--- src/rtl/byte_word_packer_if.sv ---
// Byte-in / word-out stream bundle for the byte-to-word packer.
// The slave modport is the packer side. The master modport is the source/sink environment.
interface byte_word_packer_if #(
   parameter int BYTES = 4
);
   logic                 in_valid;
   logic                 in_ready;
   logic [7:0]           in_data;
   logic                 in_last;
   logic                 out_valid;
   logic                 out_ready;
   logic [8*BYTES-1:0]   out_data;
   logic [BYTES-1:0]     out_keep;
   logic                 out_last;

   modport slave (
      input  in_valid, in_data, in_last, out_ready,
      output in_ready, out_valid, out_data, out_keep, out_last
   );

   modport master (
      output in_valid, in_data, in_last, out_ready,
      input  in_ready, out_valid, out_data, out_keep, out_last
   );
endinterface

--- src/rtl/byte_word_packer.sv ---
// Packs a valid/ready byte stream into BYTES-wide words, with selectable lane order.
// Short packet tails are zero-padded and marked through out_keep and out_last.
module byte_word_packer #(
   parameter int BYTES      = 4,
   parameter bit BIG_ENDIAN = 1'b1
) (
   input  logic                clk,
   input  logic                rst,
   byte_word_packer_if.slave   bus
);
   localparam int CW = (BYTES > 1) ? $clog2(BYTES) : 1;

   logic [8*BYTES-1:0] acc_q, acc_d;
   logic [BYTES-1:0]   keep_acc_q, keep_acc_d;
   logic [CW-1:0]      cnt_q, cnt_d;
   logic [8*BYTES-1:0] out_data_q, out_data_d;
   logic [BYTES-1:0]   out_keep_q, out_keep_d;
   logic               out_last_q, out_last_d;
   logic               out_valid_q, out_valid_d;

   logic               in_ready;
   logic               accept;
   logic               complete;
   logic [BYTES-1:0]   lane_hit;
   logic [8*BYTES-1:0] merged_data;
   logic [BYTES-1:0]   merged_keep;

   assign in_ready = !out_valid_q || bus.out_ready;
   assign accept   = bus.in_valid && in_ready;
   assign complete = (cnt_q == CW'(BYTES - 1)) || bus.in_last;

   // Each lane knows which byte position feeds it, so the merge is a one-hot select.
   generate
      for (genvar gi = 0; gi < BYTES; gi++) begin : g_lane
         localparam int BYTE_IDX = BIG_ENDIAN ? (BYTES - 1 - gi) : gi;
         assign lane_hit[gi]          = (cnt_q == CW'(BYTE_IDX));
         assign merged_data[8*gi +: 8] = lane_hit[gi] ? bus.in_data : acc_q[8*gi +: 8];
      end
   endgenerate

   assign merged_keep = keep_acc_q | lane_hit;

   always_comb begin
      acc_d       = acc_q;
      keep_acc_d  = keep_acc_q;
      cnt_d       = cnt_q;
      out_data_d  = out_data_q;
      out_keep_d  = out_keep_q;
      out_last_d  = out_last_q;
      out_valid_d = out_valid_q;

      if (out_valid_q && bus.out_ready) begin
         out_valid_d = 1'b0;
      end

      if (accept) begin
         if (complete) begin
            out_data_d  = merged_data;
            out_keep_d  = merged_keep;
            out_last_d  = bus.in_last;
            out_valid_d = 1'b1;
            acc_d       = '0;
            keep_acc_d  = '0;
            cnt_d       = '0;
         end else begin
            acc_d      = merged_data;
            keep_acc_d = merged_keep;
            cnt_d      = cnt_q + 1'b1;
         end
      end
   end

   always_ff @(posedge clk or posedge rst) begin
      if (rst) begin
         acc_q       <= '0;
         keep_acc_q  <= '0;
         cnt_q       <= '0;
         out_data_q  <= '0;
         out_keep_q  <= '0;
         out_last_q  <= 1'b0;
         out_valid_q <= 1'b0;
      end else begin
         acc_q       <= acc_d;
         keep_acc_q  <= keep_acc_d;
         cnt_q       <= cnt_d;
         out_data_q  <= out_data_d;
         out_keep_q  <= out_keep_d;
         out_last_q  <= out_last_d;
         out_valid_q <= out_valid_d;
      end
   end

   assign bus.in_ready  = in_ready;
   assign bus.out_valid = out_valid_q;
   assign bus.out_data  = out_data_q;
   assign bus.out_keep  = out_keep_q;
   assign bus.out_last  = out_last_q;
endmodule

--- src/flat_wrapper.sv ---
// flat-port wrapper written by rule: the top's interface ports become plain ports
module byte_word_packer_flat 
#(
   parameter int BYTES      = 4,
   parameter bit BIG_ENDIAN = 1'b1
)
  (clk, rst, bus_in_valid, bus_in_data, bus_in_last, bus_out_ready, bus_in_ready, bus_out_valid, bus_out_data, bus_out_keep, bus_out_last);
  byte_word_packer_if #(.BYTES(BYTES)) bus_i ();
  input  logic clk;
  input  logic rst;
  input wire logic [$bits(bus_i.in_valid)-1:0] bus_in_valid;
  input wire logic [$bits(bus_i.in_data)-1:0] bus_in_data;
  input wire logic [$bits(bus_i.in_last)-1:0] bus_in_last;
  input wire logic [$bits(bus_i.out_ready)-1:0] bus_out_ready;
  output wire logic [$bits(bus_i.in_ready)-1:0] bus_in_ready;
  output wire logic [$bits(bus_i.out_valid)-1:0] bus_out_valid;
  output wire logic [$bits(bus_i.out_data)-1:0] bus_out_data;
  output wire logic [$bits(bus_i.out_keep)-1:0] bus_out_keep;
  output wire logic [$bits(bus_i.out_last)-1:0] bus_out_last;
  assign bus_i.in_valid = bus_in_valid;
  assign bus_i.in_data = bus_in_data;
  assign bus_i.in_last = bus_in_last;
  assign bus_i.out_ready = bus_out_ready;
  assign bus_in_ready = bus_i.in_ready;
  assign bus_out_valid = bus_i.out_valid;
  assign bus_out_data = bus_i.out_data;
  assign bus_out_keep = bus_i.out_keep;
  assign bus_out_last = bus_i.out_last;
  byte_word_packer #(.BYTES(BYTES), .BIG_ENDIAN(BIG_ENDIAN)) u_core (.clk(clk), .rst(rst), .bus(bus_i));
endmodule
--- config.mk ---
export PLATFORM = ihp-sg13g2
export DESIGN_NAME = byte_word_packer_flat
export DESIGN_NICKNAME = d
export VERILOG_FILES = /design/src/rtl/byte_word_packer_if.sv /design/src/rtl/byte_word_packer.sv /design/src/flat_wrapper.sv
export SDC_FILE = /design/constraint.sdc
export NUM_CORES = 1
export LEC_CHECK = 0
export BUFFER_PORTS_ARGS = -buffer_cell sg13g2_buf_2
export CORE_AREA = 25 25 130 133
export DETAILED_ROUTE_END_ITERATION = 16
export DIE_AREA = 0 0 155 158
export PLACE_DENSITY = 0.92
export SLEW_MARGIN = 15
export SYNTH_ARGS = -nofsm -noshare
export SYNTH_HDL_FRONTEND = slang
export SYNTH_SLANG_ARGS = --single-unit
--- constraint.sdc ---
create_clock -name clk -period 4.9 [get_ports clk]
set_input_delay 1.47 -clock clk [delete_from_list [all_inputs] [get_ports clk]]
set_output_delay 1.47 -clock clk [all_outputs]
set_load 0.02 [all_outputs]
--- ihp-sg13g2_excerpts/config.mk ---
# Some lines of ihp-sg13g2/config.mk
# The design's config.mk overrides what is set with ?=.
export DONT_USE_CELLS += \
sg13g2_lgcp_1 \
sg13g2_sighold \
sg13g2_slgcp_1 \
sg13g2_dfrbp_2
export CORE_MARGIN ?= 17.5
export PLACE_DENSITY ?= 0.65
export MIN_ROUTING_LAYER    ?= Metal2
export MAX_ROUTING_LAYER    ?= Metal5
--- ihp-sg13g2_excerpts/tech.lef ---
# Some lines of ihp-sg13g2/lef/sg13g2_tech.lef
LAYER Metal1
  TYPE ROUTING ;
  DIRECTION HORIZONTAL ;
  PITCH 0.42 ;
  WIDTH 0.16 ;
END Metal1
LAYER Metal2
  TYPE ROUTING ;
  DIRECTION VERTICAL ;
  PITCH 0.48 ;
  WIDTH 0.20 ;
END Metal2
LAYER Metal3
  TYPE ROUTING ;
  DIRECTION HORIZONTAL ;
  PITCH 0.42 ;
  WIDTH 0.20 ;
END Metal3
LAYER Metal4
  TYPE ROUTING ;
  DIRECTION VERTICAL ;
  PITCH 0.48 ;
  WIDTH 0.20 ;
END Metal4
LAYER Metal5
  TYPE ROUTING ;
  DIRECTION HORIZONTAL ;
  PITCH 0.42 ;
  WIDTH 0.20 ;
END Metal5
# Some lines of ihp-sg13g2/lef/sg13g2_stdcell.lef
SITE CoreSite
  CLASS CORE ;
  SIZE 0.48 BY 3.78 ;
END CoreSite
--- ihp-sg13g2_excerpts/setRC.tcl ---
# Some lines of ihp-sg13g2/setRC.tcl
# kohm/um and pF/um, for estimates until the routed wires are extracted.
set_layer_rc -layer Metal2 -resistance 2.53519E-03 -capacitance 1.69121E-04
set_layer_rc -layer Metal3 -resistance 1.54329E-03 -capacitance 1.82832E-04
set_layer_rc -layer Metal4 -resistance 6.31424E-04 -capacitance 1.66454E-04
set_layer_rc -layer Metal5 -resistance 6.84051E-04 -capacitance 8.57431E-05
set_wire_rc -signal -resistance 2.07259E-03 -capacitance 1.73072E-04
set_wire_rc -clock -resistance 2.48603E-03 -capacitance 1.44812E-04
--- ihp-sg13g2_excerpts/cells.lib ---
/* An excerpt, not the whole library; the values are those that the flow read. Cells: for some kinds
   of gate, the type with the most instances after synthesis (run 1). Some cells of the worst setup
   path after layout (run 1) are included. Some of that path's arcs have their delay table, in full.
   The other tables are samples, cut to their first index points. Other cells, attributes and tables
   are omitted. */
/* ihp-sg13g2/lib/sg13g2_stdcell_typ_1p20V_25C.lib */
library (sg13g2_stdcell_typ_1p20V_25C) {
  delay_model : table_lookup;
  capacitive_load_unit (1,pf);
  leakage_power_unit : "1pW";
  time_unit : "1ns";
  voltage_unit : "1V";
  nom_temperature : 25;
  nom_voltage : 1.2;
  operating_conditions (sg13g2_stdcell_typ_1p20V_25C) {
    process : 1;
    temperature : 25;
    voltage : 1.2;
  }
  power_lut_template (POWER_7x7ds1) {
    variable_1 : input_transition_time;
    variable_2 : total_output_net_capacitance;
  }
  lu_table_template (TIMING_DELAY_7x7ds1) {
    variable_1 : input_net_transition;
    variable_2 : total_output_net_capacitance;
  }
  power_lut_template (passive_POWER_7x1ds1) {
    variable_1 : input_transition_time;
  }
  cell (sg13g2_buf_2) {
    area : 9.072;
    pin (X) {
      direction : "output";
      function : "A";
      timing () {
        related_pin : "A";
        timing_sense : positive_unate;
        timing_type : combinational;
        cell_fall (TIMING_DELAY_7x7ds1) {
          index_1 ("0.0186, 0.0966, 0.174, 0.3294, 0.6408, 1.263, 2.5074");
          index_2 ("0.001, 0.0468, 0.078, 0.1296, 0.216, 0.36, 0.6");
          values ( \
            "0.0610477, 0.122568, 0.157706, 0.215185, 0.311077, 0.470558, 0.736255", \
            "0.0973287, 0.160149, 0.195372, 0.252816, 0.348678, 0.508213, 0.773823", \
            "0.121182, 0.185907, 0.221283, 0.278717, 0.374545, 0.533945, 0.799671", \
            "0.154834, 0.224317, 0.259635, 0.317004, 0.4127, 0.572011, 0.837483", \
            "0.200369, 0.278554, 0.314848, 0.371552, 0.466412, 0.625818, 0.890958", \
            "0.25536, 0.348347, 0.386094, 0.442896, 0.537948, 0.696205, 0.961124", \
            "0.323575, 0.436744, 0.478766, 0.539276, 0.635419, 0.794093, 1.05872" \
          );
        }
      }
    }
    pin (A) {
      direction : "input";
      capacitance : 0.00261926;
    }
  }
  cell (sg13g2_dfrbpq_1) {
    area : 48.9888;
    cell_leakage_power : 510.516;
    pin (Q) {
      direction : "output";
      function : "IQ";
    }
    pin (CLK) {
      direction : "input";
      capacitance : 0.00276968;
      internal_power () {
        rise_power (passive_POWER_7x1ds1) {
          index_1 ("0.0186, 0.0966, 0.174");
          values ( \
            "0.0110468, 0.0106605, 0.0106869" \
          );
        }
      }
    }
    pin (D) {
      direction : "input";
      capacitance : 0.00141962;
    }
    pin (RESET_B) {
      direction : "input";
      capacitance : 0.00508666;
    }
    ff (IQ,IQN) {
      clear : "RESET_B'";
      clocked_on : "CLK";
      next_state : "D";
    }
  }
  cell (sg13g2_inv_2) {
    area : 7.2576;
    pin (Y) {
      direction : "output";
      function : "!(A)";
      timing () {
        related_pin : "A";
        timing_sense : negative_unate;
        timing_type : combinational;
        cell_fall (TIMING_DELAY_7x7ds1) {
          index_1 ("0.0186, 0.0966, 0.174, 0.3294, 0.6408, 1.263, 2.5074");
          index_2 ("0.001, 0.0468, 0.078, 0.1296, 0.216, 0.36, 0.6");
          values ( \
            "0.0173028, 0.0716669, 0.106156, 0.163123, 0.258475, 0.417396, 0.68226", \
            "0.0342181, 0.117249, 0.15504, 0.213225, 0.308645, 0.46743, 0.732307", \
            "0.0429622, 0.15119, 0.195612, 0.259395, 0.357625, 0.516723, 0.781222", \
            "0.0539328, 0.201876, 0.259013, 0.336465, 0.4471, 0.613105, 0.878538", \
            "0.0687964, 0.27678, 0.354385, 0.456963, 0.594909, 0.787725, 1.07158", \
            "0.0883517, 0.380479, 0.491683, 0.632519, 0.819937, 1.06572, 1.40555", \
            "0.113438, 0.515765, 0.676644, 0.88139, 1.14059, 1.48104, 1.92428" \
          );
        }
      }
    }
    pin (A) {
      direction : "input";
      capacitance : 0.00567488;
    }
  }
  cell (sg13g2_mux2_1) {
    area : 18.144;
    cell_leakage_power : 246.339;
    pin (X) {
      direction : "output";
      function : "(!S*A0)+(S*A1)";
      internal_power () {
        related_pin : "S";
        rise_power (POWER_7x7ds1) {
          index_1 ("0.0186, 0.0966, 0.174");
          index_2 ("0.001, 0.0234");
          values ( \
            "0.00907677, 0.00945737", \
            "0.00898543, 0.00934673", \
            "0.00895423, 0.00924473" \
          );
        }
      }
    }
    pin (A0) {
      direction : "input";
      capacitance : 0.00278055;
    }
    pin (A1) {
      direction : "input";
      capacitance : 0.00288461;
    }
    pin (S) {
      direction : "input";
      capacitance : 0.00505031;
    }
  }
  cell (sg13g2_nor2b_2) {
    area : 12.7008;
    pin (Y) {
      direction : "output";
      function : "!(A+!B_N)";
      timing () {
        related_pin : "A";
        timing_sense : negative_unate;
        timing_type : combinational;
        cell_rise (TIMING_DELAY_7x7ds1) {
          index_1 ("0.0186, 0.0966, 0.174, 0.3294, 0.6408, 1.263, 2.5074");
          index_2 ("0.001, 0.0468, 0.078, 0.1296, 0.216, 0.36, 0.6");
          values ( \
            "0.0307219, 0.166918, 0.257092, 0.405377, 0.653767, 1.06762, 1.75655", \
            "0.0513053, 0.202243, 0.292557, 0.441398, 0.690123, 1.10406, 1.79484", \
            "0.0617032, 0.235822, 0.327424, 0.476224, 0.724669, 1.13937, 1.82792", \
            "0.0761514, 0.293664, 0.394833, 0.548381, 0.797729, 1.21153, 1.90119", \
            "0.0947806, 0.380969, 0.505954, 0.681406, 0.944173, 1.36145, 2.05083", \
            "0.118572, 0.500238, 0.662401, 0.883606, 1.19224, 1.64553, 2.34493", \
            "0.148311, 0.654464, 0.874507, 1.16672, 1.56439, 2.11179, 2.89584" \
          );
        }
      }
    }
    pin (A) {
      direction : "input";
      capacitance : 0.00567165;
    }
    pin (B_N) {
      direction : "input";
      capacitance : 0.00268047;
    }
  }
  cell (sg13g2_o21ai_1) {
    area : 9.072;
    cell_leakage_power : 126.64;
    pin (Y) {
      direction : "output";
      function : "!((A1+A2)*B1)";
    }
    pin (A1) {
      direction : "input";
      capacitance : 0.00337155;
    }
    pin (A2) {
      direction : "input";
      capacitance : 0.0033406;
    }
    pin (B1) {
      direction : "input";
      capacitance : 0.00320963;
    }
  }
}
The excerpt's cells in the synthesized netlist (run 1)
{ "synth_cells_by_type": {"columns": ["cell_type", "n", "area_um2"], "rows": [
  ["dfrbpq_1", 76, 3723.1],
  ["mux2_1", 67, 1215.6],
  ["o21ai_1", 27, 244.9],
  ["buf_2", 7, 63.5],
  ["nor2b_2", 2, 25.4],
  ["inv_2", 1, 7.3],
  ["types not in the excerpt (21)", 125, 1270.0],
  ["total", 305, 6549.9]
]} }

Worst setup path after layout (run 1), arc by arc
With extracted wires. A load is pins plus wire; the timer also models wire resistance, so a delay can differ from the table's value at that load.
{ "layout_path_start": {"path_kind": "input to output", "port_arrival_ns": 1.4700} }
{ "layout_path_arcs": {"columns": ["cell_type", "arc", "edges", "input_wire_delay_ns", "input_transition_ns", "fanout", "output_load_pF", "cell_delay_ns"], "rows": [
  ["buf_2", "A->X", "fall->fall", 0.0001, 0.0001, 1, 0.0086, 0.0626],
  ["nor2b_2", "A->Y", "fall->rise", 0.0001, 0.0254, 5, 0.0316, 0.1241],
  ["inv_2", "A->Y", "rise->fall", 0.0002, 0.1437, 7, 0.0298, 0.1011],
  ["buf_2", "A->X", "fall->fall", 0.0004, 0.0787, 1, 0.0276, 0.1249]
]} }
{ "layout_path_end": {"arrival_time_ns": 1.8842, "required_time_ns": 3.4300, "slack_ns": 1.5458} }

==> impl_results.md, run 1 <==
* Tmin final at 3.354 ns
* Rows at 28
* Worst Path Max Fanout at 7
* Pwr Total at 1.891 mW
* Setup violations, final at 0
* Synth Instances at 305
* Worst Hold Slack at 0.2772 ns
* Net Sw Frac at 21.67%
* Hold path depth at 1
* Hold WC Path Type: reg -> reg
* Critical path type: in -> out
* Area of the multi-input gates at 0.002368 mm2
* Top delay family on crit path: buffers and inverters
* Total CTS buffers at 17
* Clock root cell: buf_4
* Largest net degree at the start of global routing at 17
* Post-Syn Area at 0.006550 mm2
* Pre-antenna DRT Iters at 4
* Fillers at 499
* Core Util, Final at 66.84%
* Max Cap Viol at 0
* Synth unique cells at 27
* Sw power at 0.4098 mW
* Power Dens Cells at 256.6 mW/mm2
* Final Max Tran Viols at 0
* Final Cycle Share at 68.45%
* Seq/Total Area, Yosys at 56.84%
* # nets final at 402
* Logic gate share of total power at 20.3%
* Slew HR at 88.13%
* Syn nets at 318
* Placed Area at 0.006955 mm2
* Max-fanout violation count at 1
* Worst-Margin Slew at 0.2975 ns
* Placer Congestion at 0.4918
* GRT Util Overall at 6.853%
* HPWL after DPL at 8842 um
* Register area at 0.003723 mm2
* Required @ worst endpoint at 3.43 ns
* PortBufs at 51
* Initial antenna violation count at 0
* Post-CTS Hold Buffers at 0
* Clock network fraction of total power at 21.5%
* Seq pwr share at 58.2%
* WL per Instance at 30.11 um
* CP Buf/Inv Count at 3
* Setup ws final at 1.546 ns
* R2R depth at 6
* FMAX at 298.1 MHz
* Vertical die dimension at 158 um
* Clk buf depth at 2
* Die width at 155 um
* CP endpoint kind: output port
* Failing checks: max-fanout violations
* Vias in the first global route at 2645
* Skew final at 0.004996 ns
* CP Cell Sequence: buf_2 > nor2b_2 > inv_2 > buf_2
* Antenna diodes at 0
* R2R Path End: u_core.bus.out_data[1]
* I/O pins at 52
* YS warnings at 1
* Min-Delay Endpoint: u_core.acc_q[6]
* Pre-CTS setup slack at 1.564 ns
* RR Startpoint: u_core.cnt_q[1]
* Core area at 0.01102 mm2
* Slowest Stage Delay on Critical Path at 0.12 ns
* First DRT Iteration DRCs at 165
* Sum Neg Setup Slack at 0 ns
* First-pass GRT wire length at 18450 um
* Leak Pwr at 279.1 nW
* Design Area, Final at 0.007368 mm2
* WP data arrival at 1.88 ns
* Post-CTS Resized at 0
* CP max-delay cell: nor2b_2
* Die Area at 0.02449 mm2
* Total internal power at 1.481 mW
* P&R area growth vs syn at 12.49%
* Final Hold Fails at 0
* # Taps at 0
* Post-DRT Antenna Nets at 0
* Placed Cells at 370
* CTS tree: built
* RSZ-0062 raised after global routing: no
* Most used cell, CP: buf_2
* Status: finished with violations
* Share of layout cells above drive strength 1 at 19.18%
* # H-tree levels at 4
* #FFs+latches synth at 76
* Final wirelength at 11770 um
* Starting density of the core at 59.41%
* Via density at 6.394
* Startpoint Class: primary input
* Skew-Pair Late Insertion Delay at 0.33 ns
* Post-CTS setup buffers at 0
* Clk sink count at 76
* VDD IR max at 3.136 mV
* Min-delay src: u_core.acc_q[6]
* Final Instance Count excl. Fillers at 391
* Via count of the routed design at 2500
* Clock transition at path regs at 0.03 ns
* Total gr overflow at 0
* Drc violations at 0
* Worst R2R Setup Slack at 3.26 ns
* Syn_area_per_cell at 21.48 um2
per-layer routing:
metal / wire (um) / global-route usage, % / up-vias
Metal5: 10 / 0 / -
Metal4: 328 / 0.1151 / 2
Metal3: 5243 / 10.66 / 63
Metal2: 6191 / 17.51 / 1136
Metal1: - / - / 1299
kinds of logic (layout without fill, tap and decap cells):
kind of cell    count (synthesis)  after routing  synth area share (%)
compound gates                 35             35                 4.986
xor+xnor                        1              1                0.2216
buf+inv                        47            133                 7.008
flops                          76             76                 56.84
mux                            67             67                 18.56
simple gates                   79             79                 12.38
final cells by class:
class	count	area share, %
repair buffers	88	9.924
clock inverters	4	0.2955
inverters	24	1.798
clock buffers	17	5.319
multi-input cells	182	32.13
flip-flops and latches	76	50.53
worst register-to-register path, delay by kind of cell, from the launching register on:
family	cells	stage delay [ns]
buf+inv	3	0.69
simple gates	1	0.24
flops	1	0.22
mux	1	0.21
compound gates	1	0.17
power by group through the flow:
stage / clock (mW) / combinational, mW / sequential, mW
after floorplan: 0 / 0.218 / 1.15
after global placement: 0 / 0.378 / 1.10
after detailed placement: 0 / 0.389 / 1.11
after CTS: 0.410 / 0.391 / 1.10
after global routing: 0.436 / 0.420 / 1.12
final: 0.406 / 0.384 / 1.10
registers in the layout, indices dropped and copies added (netlist names):
| signal | cells |
|---|---|
| u_core.bus.out_last | 1 |
| u_core.bus.out_data | 32 |
| u_core.bus.out_keep | 4 |
| u_core.acc_q | 32 |
| u_core.cnt_q | 2 |
| u_core.bus.out_valid | 1 |
| u_core.keep_acc_q | 4 |
cell usage in the layout (no fill, tap or decap), types with 2 or more instances in the layout:
| master | count |
|---|---|
| a21oi_1 | 5 |
| nor2_1 | 2 |
| and2_1 | 9 |
| nand2_1 | 2 |
| buf_1 | 37 |
| nor3_2 | 2 |
| nand3b_1 | 7 |
| and3_1 | 2 |
| nor2b_1 | 11 |
| buf_2 | 51 |
| nand3_1 | 13 |
| o21ai_1 | 27 |
| nor2b_2 | 2 |
| dfrbpq_1 | 76 |
| buf_8 | 16 |
| a21o_1 | 2 |
| nand4_1 | 24 |
| mux2_1 | 67 |
| or2_1 | 3 |
| inv_1 | 27 |
worst max path at each step:
stage | slack, ns | from | cells past startpoint | to
6_report | 1.55 | bus_out_ready | 4 | bus_in_ready
5_1_grt | 1.51 | bus_out_ready | 4 | bus_in_ready
4_1_cts | 1.55 | bus_out_ready | 4 | bus_in_ready
3_5_place_dp | 1.56 | bus_out_ready | 4 | bus_in_ready
3_3_place_gp | 1.60 | bus_out_ready | 4 | bus_in_ready
2_1_floorplan | 1.67 | bus_out_ready | 3 | bus_in_ready
synthesized netlist by cell type:
| cell | n | share of area (%) |
|---|---|---|
| a21oi_1 | 5 | 0.69 |
| buf_8 | 3 | 1.1 |
| mux2_1 | 67 | 19 |
| inv_2 | 1 | 0.11 |
| nand2_1 | 2 | 0.22 |
| inv_1 | 23 | 1.9 |
| nor2b_2 | 2 | 0.39 |
| buf_16 | 2 | 1.4 |
| xor2_1 | 1 | 0.22 |
| dfrbpq_1 | 76 | 57 |
| and2_1 | 9 | 1.2 |
| or2_1 | 3 | 0.42 |
| o21ai_1 | 27 | 3.7 |
| nand4_1 | 24 | 4.0 |
| nand3_1 | 13 | 1.8 |
| buf_2 | 7 | 0.97 |
| buf_1 | 8 | 0.89 |
| nor2_1 | 2 | 0.22 |
| and3_1 | 2 | 0.39 |
| buf_4 | 3 | 0.66 |
| nor2_2 | 1 | 0.17 |
| nor2b_1 | 11 | 1.5 |
| a21o_1 | 2 | 0.39 |
| nand3b_1 | 7 | 1.4 |
| a22oi_1 | 1 | 0.17 |
| nor3_2 | 2 | 0.50 |
| nand2_2 | 1 | 0.17 |
Note: power is estimated with default switching activity, not from simulation.
==> run 2, diff against run 1 <==
Settings changed: ABC_AREA set to 1, CORE_AREA 25 25 130 133 to 25 25 133 136, DIE_AREA 0 0 155 158 to 0 0 158 161, PLACE_DENSITY 0.92 to 0.87.
Clock period 4.9 ns to 3.4 ns, I/O delays scaled along.
==> run 2 against run 1 <==
  * Cell count increased by 32%
  * Clock skew rose by 0.00087 ns
  * Total power increased by 31%
  * Hold slack worse by 0.00093 ns
  * Setup slack lost 0.45 ns
  * The run still ends with max-fanout violations unresolved
  * Critical path type unchanged
  * Clock power rose by 45%
  * Area after synthesis down 1.1%
  * Via count increased by 16%
  * Sequential power grew 35%
==> impl_results.md, run 2 <==
* Worst-Margin Slew at 0.2781 ns (was 0.2975 ns)
* Placer Congestion at 0.5355 (was 0.4918)
* Die Area at 0.02544 mm2 (was 0.02449 mm2)
* Post-CTS setup buffers at 0 (unchanged)
* Initial antenna violation count at 0 (unchanged)
* CP Cell Sequence: buf_2 > inv_2 > nand2_2 > buf_2 (was buf_2 > nor2b_2 > inv_2 > buf_2)
* Most used cell, CP: buf_2 (unchanged)
* Metal4 routed WL at 396 um (was 328 um)
* Clock root cell: buf_4 (unchanged)
* Antenna diodes at 0 (unchanged)
* # nets final at 528 (was 402)
* Most frequent cells after synthesis: nand2_1, dfrbpq_1, nand3_1 (was dfrbpq_1, mux2_1, o21ai_1)
* CP max-delay cell: buf_2 (was nor2b_2)
* Setup ws final at 1.099 ns (was 1.546 ns)
* Vias in the first global route at 3035 (was 2645)
* RSZ-0062 raised after global routing: no (unchanged)
* Most frequent cells in the layout: nand2_1, dfrbpq_1, buf_2, buf_1, nand3_1 (was dfrbpq_1, mux2_1, buf_2, buf_1)
* Cell taking the most area after synthesis: dfrbpq_1 (unchanged)
* Via count of the routed design at 2897 (was 2500)
* Clock transition at path regs at 0.03 ns (about the same)
* Status: finished with violations (unchanged)
* Total CTS buffers at 17 (unchanged)
* Final Max Tran Viols at 0 (unchanged)
* Max Cap Viol at 0 (unchanged)
* Synth unique cells at 16 (was 27)
* P&R area growth vs syn at 13.84% (was 12.49%)
* Worst Path Max Fanout at 3 (was 7)
* RR Startpoint: u_core.bus.out_valid (was u_core.cnt_q[1])
* Critical path type: in -> out (unchanged)
* WP data arrival at 1.28 ns (was 1.88 ns)
* GRT Util Overall at 6.726% (was 6.853%)
* YS warnings at 1 (unchanged)
* # H-tree levels at 4 (unchanged)
* Top sig layer: Metal5 (unchanged)
* Final Cycle Share at 67.67%
* Max-fanout violation count at 1 (unchanged)
* Slowest Stage Delay on Critical Path at 0.10 ns (was 0.12 ns)
* Clk sink count at 76 (unchanged)
* Core area at 0.01138 mm2 (was 0.01102 mm2)
* Synth Instances at 422 (was 305)
* Ys flop type: dfrbpq_1 (unchanged)
* Hold path depth at 1 (unchanged)
* Clk buf depth at 2 (unchanged)
* Share of layout cells above drive strength 1 at 15.67% (was 19.18%)
* Ranking of synthesized cells by area: dfrbpq_1, nand2_1, nand3_1, buf_8, buf_4 (was dfrbpq_1, mux2_1, nand4_1, o21ai_1, inv_1)
* Slew HR at 88.91% (was 88.13%)
* CP endpoint kind: output port (unchanged)
* Wl on Metal2 at 6297 um (was 6191 um)
* Failing checks: max-fanout violations (unchanged)
* Metal3 wire len at 5004 um (was 5243 um)
* Final Hold Fails at 0 (unchanged)
* Synth top area share at 57.48% (was 56.84%)
* Placed Cells at 496 (was 370)
* R2R Path End: u_core.bus.out_data[24] (was u_core.bus.out_data[1])
* Via density at 5.603 (was 6.394)
* Min-Delay Endpoint: u_core.acc_q[2] (was u_core.acc_q[6])
* Required @ worst endpoint at 2.38 ns (was 3.43 ns)
* #FFs+latches synth at 76 (unchanged)
* # Taps at 0 (unchanged)
* Skew-Pair Late Insertion Delay at 0.34 ns (was 0.33 ns)
* Post-DRT Antenna Nets at 0 (unchanged)
* Total gr overflow at 0 (unchanged)
* Top-count cell post-synth: nand2_1 (was dfrbpq_1)
* Starting density of the core at 56.92% (was 59.41%)
* WL per Instance at 22.66 um (was 30.11 um)
* Syn_area_per_cell at 15.35 um2 (was 21.48 um2)
* Worst R2R Setup Slack at 2.06 ns (was 3.26 ns)
* Startpoint Class: primary input (unchanged)
* Power Dens Cells at 337.1 mW/mm2 (was 256.6 mW/mm2)
* Rows at 28 (unchanged)
* Sum Neg Setup Slack at 0 ns (unchanged)
* First-pass GRT wire length at 19260 um (was 18450 um)
* Pre-CTS setup slack at 1.099 ns (was 1.564 ns)
* Largest net degree at the start of global routing at 17 (unchanged)
* Min-delay src: u_core.acc_q[2] (was u_core.acc_q[6])
* Seq/Total Area, Yosys at 57.48% (was 56.84%)
* Leak Pwr at 291.7 nW (was 279.1 nW)
* Post-CTS Resized at 0 (unchanged)
* Die width at 158 um (was 155 um)
* Syn nets at 435 (was 318)
* Commonest non-fill, non-tap cell in the layout: nand2_1 (was dfrbpq_1)
* Skew final at 0.005868 ns (was 0.004996 ns)
* CP Buf/Inv Count at 3 (unchanged)
* Drc violations at 0 (unchanged)
* Final Instance Count excl. Fillers at 517 (was 391)
* Top delay family on crit path: buffers and inverters (unchanged)
* Post-Syn Area at 0.006477 mm2 (was 0.006550 mm2)
* Tmin final at 2.301 ns
* Crit path from: bus_out_ready (unchanged)
* HPWL after DPL at 9054 um (was 8842 um)
* Post-CTS Hold Buffers at 0 (unchanged)
* Final wirelength at 11710 um (was 11770 um)
* First DRT Iteration DRCs at 146 (was 165)
* Pre-antenna DRT Iters at 5 (was 4)
* R2R depth at 7 (was 6)
* CTS tree: built (unchanged)
* Setup violations, final at 0 (unchanged)
* VDD IR max at 2.268 mV (was 3.136 mV)
* Vertical die dimension at 161 um (was 158 um)
* PortBufs at 51 (unchanged)
* FMAX at 434.6 MHz
* Hold WC Path Type: reg -> reg (unchanged)
* I/O pins at 52 (unchanged)
==> run 2: changes by cell type in the layout (fill, tap and decap cells not counted), sizes merged, moves of 3 or more <==
cell    previous run  this run
and2               9         0
buf              105       110
inv               28        12
mux2              67         0
nand2              3       270
nand2b             0         3
nand3             13        24
nand3b             7         0
nand4             24         0
nor2               3        10
nor2b             13         8
o21ai             27         1
or2                3         0
==> run 2: worst max path at each step <==
stage | to | slack, ns | depth (start not counted)
global route | bus_in_ready | 1.08 | 4
global placement | bus_in_ready | 1.12 | 4
finish | bus_in_ready | 1.10 | 4
floorplan | u_core.acc_q[0] | 0.85 | 1
detailed placement | bus_in_ready | 1.10 | 4
CTS | bus_in_ready | 1.10 | 4
==> run 2: layout make-up <==
type,count,area [um2]
clock buffer,17,391.9
clock inverter,4,21.77
fill,562,4006
inverter,8,50.80
multi-input combinational,319,2419
sequential,76,3723
timing repair buffer,93,767.5
==> run 2: stage by stage <==
stage / hold slack (ns) / power [mW] / utilization (%) / cell area (um2)
after floorplan: 0.2545 / 1.763 / - / 6477
after global placement: 0.2652 / 1.900 / 61.16 / 6960
after detailed placement: 0.2675 / 1.917 / 61.16 / 6960
after CTS: 0.2772 / 2.507 / 64.80 / 7374
after global routing: 0.2882 / 2.603 / 64.80 / 7374
final: 0.2763 / 2.486 / 64.80 / 7374
==> run 2: metal layers <==
metal | track usage [%] | vias up
Metal1 | - | 1540
Metal2 | 17.08 | 1288
Metal3 | 10.48 | 67
Metal4 | 0 | 2
Metal5 | 0 | -
==> run 2: power by group <==
group          total, mW  internal [mW]  switching [mW]
Sequential          1.48           1.43          0.0510
Clock              0.587          0.358           0.229
Combinational      0.420          0.150           0.270
==> run 2: logic make-up (layout without fill, tap and decap cells) <==
logic type      count (synthesis)  count (layout)  synth area share, %
simple gates                  315             315                36.78
flops                          76              76                57.48
buf+inv                        27             122                5.182
compound gates                  4               4               0.5602
==> run 3, diff against run 2 <==
Clock period 3.4 ns to 2.25 ns, I/O delays scaled along.
==> run 3 against run 2 <==
  * The flow still finishes with violations (max-fanout violations)
  * Combinational power is 52% higher
  * First-iteration DRC count is 20% higher
  * Sequential power is 51% higher
  * Setup slack worse by 0.46 ns
  * Utilization is 0.21 points higher
  * Non-clock buffer count is 3 higher
  * Routed wire length is 1.5% higher
  * Hold slack hardly changed
  * Clock power is 51% higher
  * Total power is 51% higher
  * Sequential cell count stayed put
  * Clock skew is 0.0020 ns lower
  * Critical endpoint unchanged
  * Largest power group unchanged
  * Highest routed layer unchanged
==> impl_results.md, run 3 (synthesis gave the netlist of run 2 again) <==
* # Taps at 0 (unchanged)
* Pwr Total at 3.764 mW (was 2.486 mW)
* Hold path depth at 1 (unchanged)
* Tmin final at 1.609 ns
* Placed Cells at 499 (was 496)
* Clock transition at path regs at 0.03 ns (about the same)
* Clock root cell: buf_4 (unchanged)
* Sw power at 0.8382 mW (was 0.5502 mW)
* Critical path type: in -> out (unchanged)
* Rows at 28 (unchanged)
* RSZ-0062 raised after global routing: no (unchanged)
* Most used cell, CP: buf_2 (unchanged)
* PortBufs at 51 (unchanged)
* Clk buf depth at 2 (unchanged)
* Starting density of the core at 56.92% (unchanged)
* Die width at 158 um (unchanged)
* Via count of the routed design at 2951 (was 2897)
* # nets final at 531 (was 528)
* WL per Instance at 22.86 um (was 22.66 um)
* Required @ worst endpoint at 1.57 ns (was 2.38 ns)
* CTS tree: built (unchanged)
* Vertical die dimension at 161 um (unchanged)
* Total CTS buffers at 17 (unchanged)
* Fillers at 574 (was 562)
* Worst Path Max Fanout at 3 (unchanged)
* R2R depth at 8 (was 7)
* Status: finished with violations (unchanged)
* Slew HR at 88.86% (was 88.91%)
* Final Max Tran Viols at 0 (unchanged)
* Antenna diodes at 0 (unchanged)
* CP endpoint kind: output port (unchanged)
* Placed Area at 0.006984 mm2 (was 0.006960 mm2)
* Core area at 0.01138 mm2 (unchanged)
* Core Util, Final at 65.00% (was 64.80%)
* Seq pwr share at 59.5% (about the same)
* FMAX at 621.4 MHz
* Share of layout cells above drive strength 1 at 15.77% (was 15.67%)
* Die Area at 0.02544 mm2 (unchanged)
* CP max-delay cell: buf_2 (unchanged)
* Startpoint Class: primary input (unchanged)
* Placer Congestion at 0.5327 (was 0.5355)
* Clock network fraction of total power at 23.6% (about the same)
* Commonest non-fill, non-tap cell in the layout: nand2_1 (unchanged)
* Leak Pwr at 288.6 nW (was 291.7 nW)
* Skew-Pair Late Insertion Delay at 0.33 ns (was 0.34 ns)
* Area of the multi-input gates at 0.002419 mm2 (unchanged)
* Largest net degree at the start of global routing at 17 (unchanged)
* First DRT Iteration DRCs at 175 (was 146)
* Clk sink count at 76 (unchanged)
* P&R area growth vs syn at 14.20% (was 13.84%)
* Total internal power at 2.926 mW (was 1.935 mW)
* Hold WC Path Type: reg -> reg (unchanged)
* Post-DRT Antenna Nets at 0 (unchanged)
* Worst-Margin Slew at 0.2793 ns (was 0.2781 ns)
* # H-tree levels at 4 (unchanged)
* Design Area, Final at 0.007397 mm2 (was 0.007374 mm2)
* Max-fanout violation count at 1 (unchanged)
* Drc violations at 0 (unchanged)
* Register area at 0.003723 mm2 (unchanged)
* Setup violations, final at 0 (unchanged)
* Net Sw Frac at 22.27% (was 22.13%)
* Final Instance Count excl. Fillers at 520 (was 517)
* VDD IR max at 4.459 mV (was 2.268 mV)
* Failing checks: max-fanout violations (unchanged)
* Most frequent cells in the layout: nand2_1, dfrbpq_1, buf_2, buf_1, nand3_1 (unchanged)
* Via density at 5.675 (was 5.603)
* Vias in the first global route at 2985 (was 3035)
* GRT Util Overall at 6.690% (was 6.726%)
* Skew final at 0.003850 ns (was 0.005868 ns)
* Top delay family on crit path: buffers and inverters (unchanged)
* WP data arrival at 0.93 ns (was 1.28 ns)
* Post-CTS Hold Buffers at 0 (unchanged)
* Final Cycle Share at 71.53%
* Final Hold Fails at 0 (unchanged)
* Final wirelength at 11890 um (was 11710 um)
* Logic gate share of total power at 16.9% (about the same)
* Pre-antenna DRT Iters at 4 (was 5)
* Total gr overflow at 0 (unchanged)
* Post-CTS Resized at 0 (unchanged)
* Sum Neg Setup Slack at 0 ns (unchanged)
* First-pass GRT wire length at 19110 um (was 19260 um)
* Max Cap Viol at 0 (unchanged)
* Initial antenna violation count at 0 (unchanged)
* HPWL after DPL at 9229 um (was 9054 um)
* CP Cell Sequence: buf_2 > inv_2 > nand2_2 > buf_2 (unchanged)
* Slowest Stage Delay on Critical Path at 0.11 ns (was 0.10 ns)
* Post-CTS setup buffers at 0 (unchanged)
* CP Buf/Inv Count at 3 (unchanged)
* Levels on crit path at 4 (unchanged)
* I/O pins at 52 (unchanged)
* Power Dens Cells at 508.8 mW/mm2 (was 337.1 mW/mm2)
run 3: per-layer routing:
layer   vias to the layer above  global-route usage [%]  wire length, um
Metal1                     1546                       -                -
Metal4                        2                 0.08820              464
Metal3                       96                   10.53             5121
Metal5                        -                       0               17
Metal2                     1307                   16.76             6281
run 3: cell type report:
type	count	share of cell area [%]
clock buffer	17	5.298
clock inverter	4	0.2943
inverter	8	0.6868
multi-input combinational	319	32.70
sequential	76	50.33
timing repair buffer	96	10.69
run 3: worst reg2reg max path: stages (launching register included):
cell	delay, ns
dfrbpq_1	0.25
buf_1	0.20
buf_1	0.18
nand2_2	0.12
buf_1	0.14
nand2_1	0.06
nand2_1	0.09
nand2_1	0.07
nand2_1	0.06
run 3: power by group through the flow:
stage          Sequential, mW  Clock (mW)  Combinational, mW
2_1_floorplan            2.33           0              0.329
3_3_place_gp             2.25           0              0.621
3_5_place_dp             2.26           0              0.641
4_1_cts                  2.24       0.903              0.645
5_1_grt                  2.26       0.965              0.709
6_report                 2.24       0.887              0.637
run 3: metrics by stage:
step           worst slack, ns  hold slack, ns
5_1_grt                 0.6277          0.2857
3_5_place_dp            0.4730          0.2675
6_report                0.6407          0.2762
3_3_place_gp            0.4776          0.2649
4_1_cts                 0.6404          0.2781
2_1_floorplan          0.04596          0.2545
run 3: path summary, 6_finish.rpt:
kind	startpoint	end	slack, ns
min reg2reg	u_core.acc_q[3]	u_core.acc_q[3]	0.28
max in group asynchronous	rst	u_core.bus.out_data[18]	1.10
max	bus_out_ready	bus_in_ready	0.64
min	u_core.acc_q[3]	u_core.acc_q[3]	0.28
max reg2reg	u_core.cnt_q[1]	u_core.bus.out_data[9]	0.98
min in group asynchronous	rst	u_core.acc_q[0]	0.68
